`src/rtl/regfile_pkg.sv`:
```
// -----------------------------------------------------------------------------
// regfile_pkg
// Shared types and constants for the multi-port register file:
//   - default register count / widths / port counts
//   - ZERO_REG: the hard-wired zero register index
//   - dump_state_t: state encoding of the dump streamer
// -----------------------------------------------------------------------------
package regfile_pkg;

   localparam int DEF_NUM_REGS = 32;
   localparam int DEF_ADDR_W   = 5;
   localparam int DEF_DATA_W   = 32;
   localparam int DEF_NUM_RD   = 2;
   localparam int DEF_NUM_WR   = 2;

   // Index of the register that always reads as zero and ignores writes.
   localparam int ZERO_REG = 0;

   typedef enum logic {
      IDLE   = 1'b0,
      STREAM = 1'b1
   } dump_state_t;

endpackage

```
`src/rtl/regfile_dump_fsm.sv`:
```
// -----------------------------------------------------------------------------
// regfile_dump_fsm
// Valid/ready streamer that walks every register index once per dump request.
// Ports:
//   clk, rst_n    clock, asynchronous active-low reset
//   start_i       one-cycle dump request, honoured only in IDLE
//   ready_i       consumer accepts the current beat
//   word_i        contents of register idx_o, supplied by the array
//   valid_o       beat valid (high throughout STREAM)
//   idx_o         register index of the current beat
//   data_o        beat data (combinational pass-through of word_i)
//   done_o        one-cycle pulse after the last beat has transferred
// -----------------------------------------------------------------------------
module regfile_dump_fsm
   import regfile_pkg::*;
#(
   parameter int NUM_REGS = DEF_NUM_REGS,
   parameter int ADDR_W   = DEF_ADDR_W,
   parameter int DATA_W   = DEF_DATA_W
) (
   input  logic              clk,
   input  logic              rst_n,
   input  logic              start_i,
   input  logic              ready_i,
   input  logic [DATA_W-1:0] word_i,
   output logic              valid_o,
   output logic [ADDR_W-1:0] idx_o,
   output logic [DATA_W-1:0] data_o,
   output logic              done_o
);

   localparam logic [ADDR_W-1:0] LAST_IDX = ADDR_W'(NUM_REGS - 1);

   dump_state_t       state_q, state_d;
   logic [ADDR_W-1:0] idx_q,   idx_d;
   logic              done_q,  done_d;

   // NOTE: every variable driven here gets a default before the case, so no
   // path leaves it unassigned and no latch is inferred.
   always_comb begin
      state_d = state_q;
      idx_d   = idx_q;
      done_d  = 1'b0;
      unique case (state_q)
         IDLE: begin
            if (start_i) begin
               state_d = STREAM;
               idx_d   = '0;
            end
         end
         STREAM: begin
            // start_i is deliberately not looked at here.
            if (ready_i) begin
               if (idx_q == LAST_IDX) begin
                  state_d = IDLE;
                  idx_d   = '0;
                  done_d  = 1'b1;
               end else begin
                  idx_d = idx_q + ADDR_W'(1);
               end
            end
         end
         default: begin
            state_d = IDLE;
            idx_d   = '0;
         end
      endcase
   end

   // NOTE: state registers use non-blocking assignments so every flop samples
   // the pre-edge values of its neighbours.
   always_ff @(posedge clk or negedge rst_n) begin
      if (!rst_n) begin
         state_q <= IDLE;
         idx_q   <= '0;
         done_q  <= 1'b0;
      end else begin
         state_q <= state_d;
         idx_q   <= idx_d;
         done_q  <= done_d;
      end
   end

   assign valid_o = (state_q == STREAM);
   assign idx_o   = idx_q;
   assign data_o  = word_i;
   assign done_o  = done_q;

endmodule

```
`src/rtl/regfile_mp.sv`:
```
// -----------------------------------------------------------------------------
// regfile_mp
// Multi-port register file with registered reads, prioritised writes,
// write-to-read bypass, a hard-wired zero register and a dump streamer.
// Ports:
//   clk, rst_n   clock, asynchronous active-low clear of all state
//   rs           NUM_RD read addresses, port i at [i*ADDR_W +: ADDR_W]
//   rd_data      NUM_RD registered read words, packed like rs
//   we           NUM_WR write enables
//   waddr        NUM_WR write addresses
//   wdata        NUM_WR write words
//   dump_start   begin a dump (ignored while one is running)
//   dump_valid   dump beat valid
//   dump_ready   consumer accepts the dump beat
//   dump_idx     register index of the current beat
//   dump_data    current contents of register dump_idx
//   dump_done    one-cycle pulse after the final beat
// When several write ports hit the same register, the highest index wins.
// -----------------------------------------------------------------------------
module regfile_mp
   import regfile_pkg::*;
#(
   parameter int NUM_REGS = DEF_NUM_REGS,
   parameter int ADDR_W   = DEF_ADDR_W,
   parameter int DATA_W   = DEF_DATA_W,
   parameter int NUM_RD   = DEF_NUM_RD,
   parameter int NUM_WR   = DEF_NUM_WR
) (
   input  logic                     clk,
   input  logic                     rst_n,
   input  logic [NUM_RD*ADDR_W-1:0] rs,
   output logic [NUM_RD*DATA_W-1:0] rd_data,
   input  logic [NUM_WR-1:0]        we,
   input  logic [NUM_WR*ADDR_W-1:0] waddr,
   input  logic [NUM_WR*DATA_W-1:0] wdata,
   input  logic                     dump_start,
   output logic                     dump_valid,
   input  logic                     dump_ready,
   output logic [ADDR_W-1:0]        dump_idx,
   output logic [DATA_W-1:0]        dump_data,
   output logic                     dump_done
);

   localparam logic [ADDR_W-1:0] ZERO_ADDR = ADDR_W'(ZERO_REG);

   logic [DATA_W-1:0]        regs_q [NUM_REGS];
   logic [DATA_W-1:0]        regs_d [NUM_REGS];
   logic [NUM_RD*DATA_W-1:0] rd_data_q, rd_data_d;
   logic [ADDR_W-1:0]        rd_addr [NUM_RD];
   logic [DATA_W-1:0]        rd_word [NUM_RD];
   logic [ADDR_W-1:0]        dump_idx_w;
   logic [DATA_W-1:0]        dump_word;

   // Write path. Writes to the zero register are dropped, so regs_q[0] stays
   // at its reset value of zero forever.
   always_comb begin
      regs_d = regs_q;
      // NOTE: blocking assignments in a loop evaluate in order, so a later
      // (higher-index) port overwrites an earlier one on an address clash.
      for (int j = 0; j < NUM_WR; j++) begin
         if (we[j] && (waddr[j*ADDR_W +: ADDR_W] != ZERO_ADDR)) begin
            regs_d[waddr[j*ADDR_W +: ADDR_W]] = wdata[j*DATA_W +: DATA_W];
         end
      end
   end

   // Read path with bypass: a same-cycle write to the read address forwards
   // its data, using the same port priority as the array update.
   always_comb begin
      rd_data_d = '0;
      for (int i = 0; i < NUM_RD; i++) begin
         rd_addr[i] = rs[i*ADDR_W +: ADDR_W];
         rd_word[i] = regs_q[rd_addr[i]];
         for (int j = 0; j < NUM_WR; j++) begin
            if (we[j] && (waddr[j*ADDR_W +: ADDR_W] == rd_addr[i])) begin
               rd_word[i] = wdata[j*DATA_W +: DATA_W];
            end
         end
         if (rd_addr[i] == ZERO_ADDR) begin
            rd_word[i] = '0;
         end
         rd_data_d[i*DATA_W +: DATA_W] = rd_word[i];
      end
   end

   // NOTE: the register array is cleared by the asynchronous reset because
   // the architecture requires every register to read zero after a clear;
   // this keeps it in flops rather than a RAM macro.
   always_ff @(posedge clk or negedge rst_n) begin
      if (!rst_n) begin
         for (int r = 0; r < NUM_REGS; r++) begin
            regs_q[r] <= '0;
         end
         rd_data_q <= '0;
      end else begin
         regs_q    <= regs_d;
         rd_data_q <= rd_data_d;
      end
   end

   assign rd_data = rd_data_q;

   // Dump read port: purely combinational from committed state.
   assign dump_word = (dump_idx_w == ZERO_ADDR) ? '0 : regs_q[dump_idx_w];

   regfile_dump_fsm #(
      .NUM_REGS (NUM_REGS),
      .ADDR_W   (ADDR_W),
      .DATA_W   (DATA_W)
   ) u_dump_fsm (
      .clk     (clk),
      .rst_n   (rst_n),
      .start_i (dump_start),
      .ready_i (dump_ready),
      .word_i  (dump_word),
      .valid_o (dump_valid),
      .idx_o   (dump_idx_w),
      .data_o  (dump_data),
      .done_o  (dump_done)
   );

   assign dump_idx = dump_idx_w;

endmodule

```
`config.mk`:
```
export PLATFORM = ihp-sg13g2
export DESIGN_NAME = regfile_mp
export DESIGN_NICKNAME = d
export VERILOG_FILES = /design/src/rtl/regfile_pkg.sv /design/src/rtl/regfile_dump_fsm.sv /design/src/rtl/regfile_mp.sv
export SDC_FILE = /design/constraint.sdc
export NUM_CORES = 2
export LEC_CHECK = 0
export BUFFER_PORTS_ARGS = -buffer_cell sg13g2_buf_1
export CORE_AREA = 20 20 565 568
export CTS_CLUSTER_DIAMETER = 50
export CTS_CLUSTER_SIZE = 4
export DETAILED_ROUTE_END_ITERATION = 7
export DIE_AREA = 0 0 585 588
export PLACE_DENSITY = 0.72
export SYNTH_ARGS = -nofsm -noshare
export SYNTH_HDL_FRONTEND = slang
export SYNTH_SLANG_ARGS = --single-unit
```
`constraint.sdc`:
```
create_clock -name clk -period 3.7 [get_ports clk]
set_input_delay 0.555 -clock clk [delete_from_list [all_inputs] [get_ports clk]]
set_output_delay 0.555 -clock clk [all_outputs]
set_load 0.005 [all_outputs]
```
# After elaboration in Yosys (flattened, before gate mapping)
# Cells that the tools add are included.
# totals
register_bits	1095
# op_classes
n_addsub	1
magnitude_cmp	7
n_eq_ne	7
n_mux	35
bitwise	6
n_reduce_logical	14
# ops
cell	count
1024-bit bitwise mux	2
1024-bit two-way mux	2
32-bit binary-select mux with 5-bit select	3
32-bit two-way mux	15
32-bit demux with 5-bit select	2
6-bit >= comparator, second input constant	5
5-bit inverter with 6-bit output	5
5-bit equality test	4
5-bit logical NOT	3
5-bit two-way mux	3
6-bit by 1-bit less-than comparator with 1-bit output, second input constant	2
5-bit one-hot mux with 2 select lines	1
5-bit nonzero test	2
1-bit logical AND	8
1-bit two-way mux	6
5-bit by 1-bit adder with 5-bit output, second input constant	1
5-bit equality test, second input constant	1
2-bit inequality test, second input constant	2
1-bit one-hot mux with 2 select lines	1
2-bit AND reduction	1
1-bit inverter	1

# Depth between registers and ports, before layout
# depth
ltp_word	9
mapped_depth	11
ltp_nobuf	6

# Cells and area by module
# From an unflattened synthesis, not the netlist that was laid out.
# hier_totals
cells_unflattened	9247
hier_area_um2	151285.3
# by_module_without_submodules
module	n_inst	cells_each	area_each_um2
regfile_mp	1	9180	150412.6
regfile_dump_fsm	1	67	872.7

# Worst setup path after synthesis
# Ideal clock, no wire load.
# synth_timing
path_type	register -> output
startpoint	reg u_dump_fsm.idx_q[0], in the netlist u_dump_fsm.idx_o[0]
endpoint	out dump_data[1]
arrival_time_ps	1124
t_required_ps	3145
setup_slack_ps	2021
stages_incl_launch_ff	7
n_path_buf	3
cell_sequence	dfrbpq_1 > buf_4 > buf_4 > buf_4 > mux4_1 > mux4_1 > mux2_1
# synth_between
elab_chain_cells	5
word_cells_on_any_way	6
classes_between	4 x mux; 1 x bitwise; 1 x reduce/logical
# synth_lines
element	line_no	source
start: declaration	regfile_dump_fsm.sv:35	logic [ADDR_W-1:0] idx_q, idx_d;
start signal: assignment	regfile_dump_fsm.sv:79	idx_q <= idx_d;
5-bit inverter with 6-bit output (not written as such)	regfile_mp.sv:104	assign dump_word = (dump_idx_w == ZERO_ADDR) ? '0 : regs_q[dump_idx_w];
32-bit binary-select mux with 5-bit select	regfile_mp.sv:104	
32-bit two-way mux (not written as such) (2 in a row)	regfile_mp.sv:104	
32-bit two-way mux *	regfile_mp.sv:104	
end: declaration	regfile_mp.sv:40	output logic [DATA_W-1:0] dump_data,
# Mark *: on every way between the ends. The rest lies on a longest branch, timed or not. The select of a mux whose other input is x is not followed.

# Worst setup path in the final report
# layout_timing
startpoint	reg u_dump_fsm.idx_q[1], in the netlist u_dump_fsm.idx_o[1]
endpoint	out dump_data[9]
# The elaborated chain is that of the path after synthesis.

==> impl_results.md <==
* Outcome: finished, violations left
* DRC errors left at 0
* Largest net degree at the start of global routing at 17
* Critical Path RT at roughly 3.1 ns
* Core ar. at 297000 µm²
* Slowest CP cell: dfrbpq_1
* Vias/cell at about 8.4
* Hold Crit Depth at 3
* Clock Sink Count at 1063
* H-tree Lvls at 6
* I/O Buffers at 192
* Final Util at 0.543
* Final setup viols at 0
* Io pins at roughly 190
* Share of cells above drive strength 1 at 0.0741
* Total global routing overflow at 0
* Peak Freq at approximately 0.30 GHz
* Area growth from synthesis to layout at 6.86%
* Average routed wire per standard cell at a little over 50 µm
* Post-synth top area cell: dfrbpq_1
* Final number of max-transition violations at 0
* Number of global-route vias before repair at 69500
* Worst-Margin Slew at roughly 1.4 ns
* Startpoint Class: flip-flop
* Minimum clock period at 3.36 ns
* Initial antenna violation count at 12
* Synth area leaders: dfrbpq_1, mux4_1, a21oi_1, buf_1, o21ai_1
* YS warnings at 1
* Post-synthesis net count at about 9000
* Placer Congestion at just over 0.6
* Post-synthesis instance total at between 8000 and 9000
* Layout Nets at 9130
* Max-fanout violation count at 1
* TritonCTS clock tree: built
* Pleak at 9780 nW
* Number of max-cap violations at 0
* Worst R2R Path Depth at 6
* Crit path largest cell delay at ~0.46 ns
* GRT Metal3 Usage at 0.273
* Total negative setup slack at 0 ns
* Gr usage total at 0.170
* Worst-case clock skew at 0.0285 ns
* First-pass GRT wire length at roughly 650 mm
* Hold crit path type: primary input to flip-flop
* Most used cell, CP: buf_1
* Clock Path Buffers at 4
* Peak VDD IR at roughly 13000 µV
* Post-CTS setup buffers at 0
* Synthesized area per cell at 16.9 µm²
* Initial Util at 0.509
* Clock Latency Late Sink at between 0.4 and 0.5 ns
* Die Width at between 500 and 600 µm
* Count of different cell masters after synthesis at 39
* Tap Count at 0
* Pwr/cell area at 341 nW/µm²
* Metal3 routed WL at ~210 mm
* Commonest non-fill, non-tap cells in the layout: buf_1, a21oi_1, dfrbpq_1, o21ai_1, nor2b_1
* Post-DP HPWL at about 360 mm
* Cts hold-fix bufs at 0
* Clk slew on worst S/H paths at roughly 0.02 ns
* Drt pass-1 iters at 5
* Mapped cell area at between 150000 and 200000 µm²
* Metal2 usage at 0.370
* DR vias at 76700
* CP Max Fanout at 8
* Die height at approximately 590 µm
* Row cnt at between 100 and 150
* Antenna viol nets, final at 0
* CP arrival at approximately 2.8 ns
* Failing checks: fanout limit
* Metal4 usage at 0.0405
* Busiest grt layer: Metal2
* Yosys top cell area share at 0.345
* Most common cell after layout, fill and taps aside: buf_1
* RSZ-0062 raised after global routing: false
* Die Area at between 300000 and 400000 µm²
* Sequential-to-total area share from yosys stat at 0.345
* Final hold violation count at 0
* Worst setup EP type: primary output
* DR iter-0 viols at about 9000
* Metal4 wire len at 66.0 mm
* Crit path cell chain: buf_2 -> buf_2 -> buf_1 -> buf_1 -> mux4_1 -> mux4_1 -> mux2_1 -> buf_1
* #FFs+latches synth at between 1000 and 1500
* Resized Gates After CTS at 0
* Max_slew headroom at 0.443
* Final wirelength at 473 mm
* Root Driver: buf_16
* Metal2 Wirelength at 187 mm
* Num CTS Buffers at 360
* Period Utilization, post-route at 0.907
* Kind of critical path: flip-flop to primary output
==> cell type report <==
class                           instances  area [µm²]
Inverter                               73         412
Sequential cell                      1063       52100
Clock buffer                          401       18200
Timing Repair Buffer                 1775       13600
Antenna cell                            4        21.8
Multi-Input combinational cell       5767       76600
Clock inverter                         36         227
Fill cell                           15200      135000
==> path summary, 6_finish.rpt <==
kind                                     startpoint                  to  slack [ns]
worst max-delay path            u_dump_fsm.idx_o[1]        dump_data[9]        0.34
worst min-delay path                      wdata[61]         regs_q[445]        0.32
worst max register to register  u_dump_fsm.idx_o[2]  u_dump_fsm.valid_o        2.08
worst min register to register          regs_q[456]         regs_q[456]        0.41
max in group asynchronous                     rst_n         regs_q[719]        2.00
min in group asynchronous                     rst_n         regs_q[357]        0.64
==> state kept, by name (all words and copies together) (netlist names) <==
name	flops
u_dump_fsm.idx_o	5
rd_data	64
u_dump_fsm.done_o	1
regs_q	992
u_dump_fsm.valid_o	1
==> cell usage after synthesis <==
| master | instances |
|---|---|
| inv_1 | 65 |
| nor3_1 | 57 |
| a21o_1 | 25 |
| xnor2_1 | 12 |
| nand2b_2 | 1 |
| nor4_1 | 16 |
| nor3_2 | 5 |
| nand2_1 | 919 |
| a22oi_1 | 82 |
| buf_8 | 227 |
| o21ai_1 | 939 |
| buf_16 | 10 |
| or3_1 | 6 |
| buf_4 | 334 |
| a21oi_2 | 3 |
| or2_1 | 16 |
| nor4_2 | 10 |
| nand3_1 | 52 |
| nor2_2 | 30 |
| inv_2 | 8 |
| buf_1 | 1277 |
| a221oi_1 | 109 |
| and4_1 | 1 |
| nor2b_1 | 925 |
| or4_1 | 5 |
| and3_1 | 7 |
| dfrbpq_1 | 1063 |
| nand4_1 | 4 |
| nand2_2 | 12 |
| nand2b_1 | 66 |
| mux2_1 | 378 |
| buf_2 | 193 |
| and2_1 | 13 |
| mux4_1 | 744 |
| a21oi_1 | 1076 |
| xor2_1 | 8 |
| nor2_1 | 230 |
| nor2b_2 | 5 |
| nand3b_1 | 11 |
==> through the flow <==
stage	area [µm²]	worst slack [ns]	cells	hold WS, ns	total power [mW]
after floorplan	151000	2.02	8944	0.406	30.2
after global placement	143000	0.667	8678	0.386	32.7
after detailed placement	143000	0.496	8678	0.392	33.1
after CTS	161000	0.324	9115	0.215	54.4
after global routing	161000	0.0742	9117	0.156	56.1
final	161000	0.344	9119	0.319	55.0
==> cell families after synthesis <==
| group | share of synthesized area |
|---|---|
| AOI/OAI and AO/OA | 0.140 |
| muxes | 0.233 |
| and+or+nand+nor | 0.133 |
| xor gates and xnor gates | 0.00193 |
| DFF | 0.345 |
| buffers and inverters | 0.146 |
==> power breakdown <==
part           switching [mW]  internal, mW  total (mW)
logic                    5.45          6.58        12.0
registers                2.37          19.2        21.6
clock network            5.63          15.7        21.4
==> layer usage <==
metal	share of wire	up-vias
Metal1	-	32500
Metal5	0.024	-
Metal2	0.40	36700
Metal4	0.14	551
Metal3	0.44	6984
==> critical path, delay by kind of cell, from the launching register on <==
family,cells,cell delay (ns)
mux,3,0.66
buf+inv,5,1.19
flops,1,0.46
Note: power is estimated with default switching activity, not from simulation.
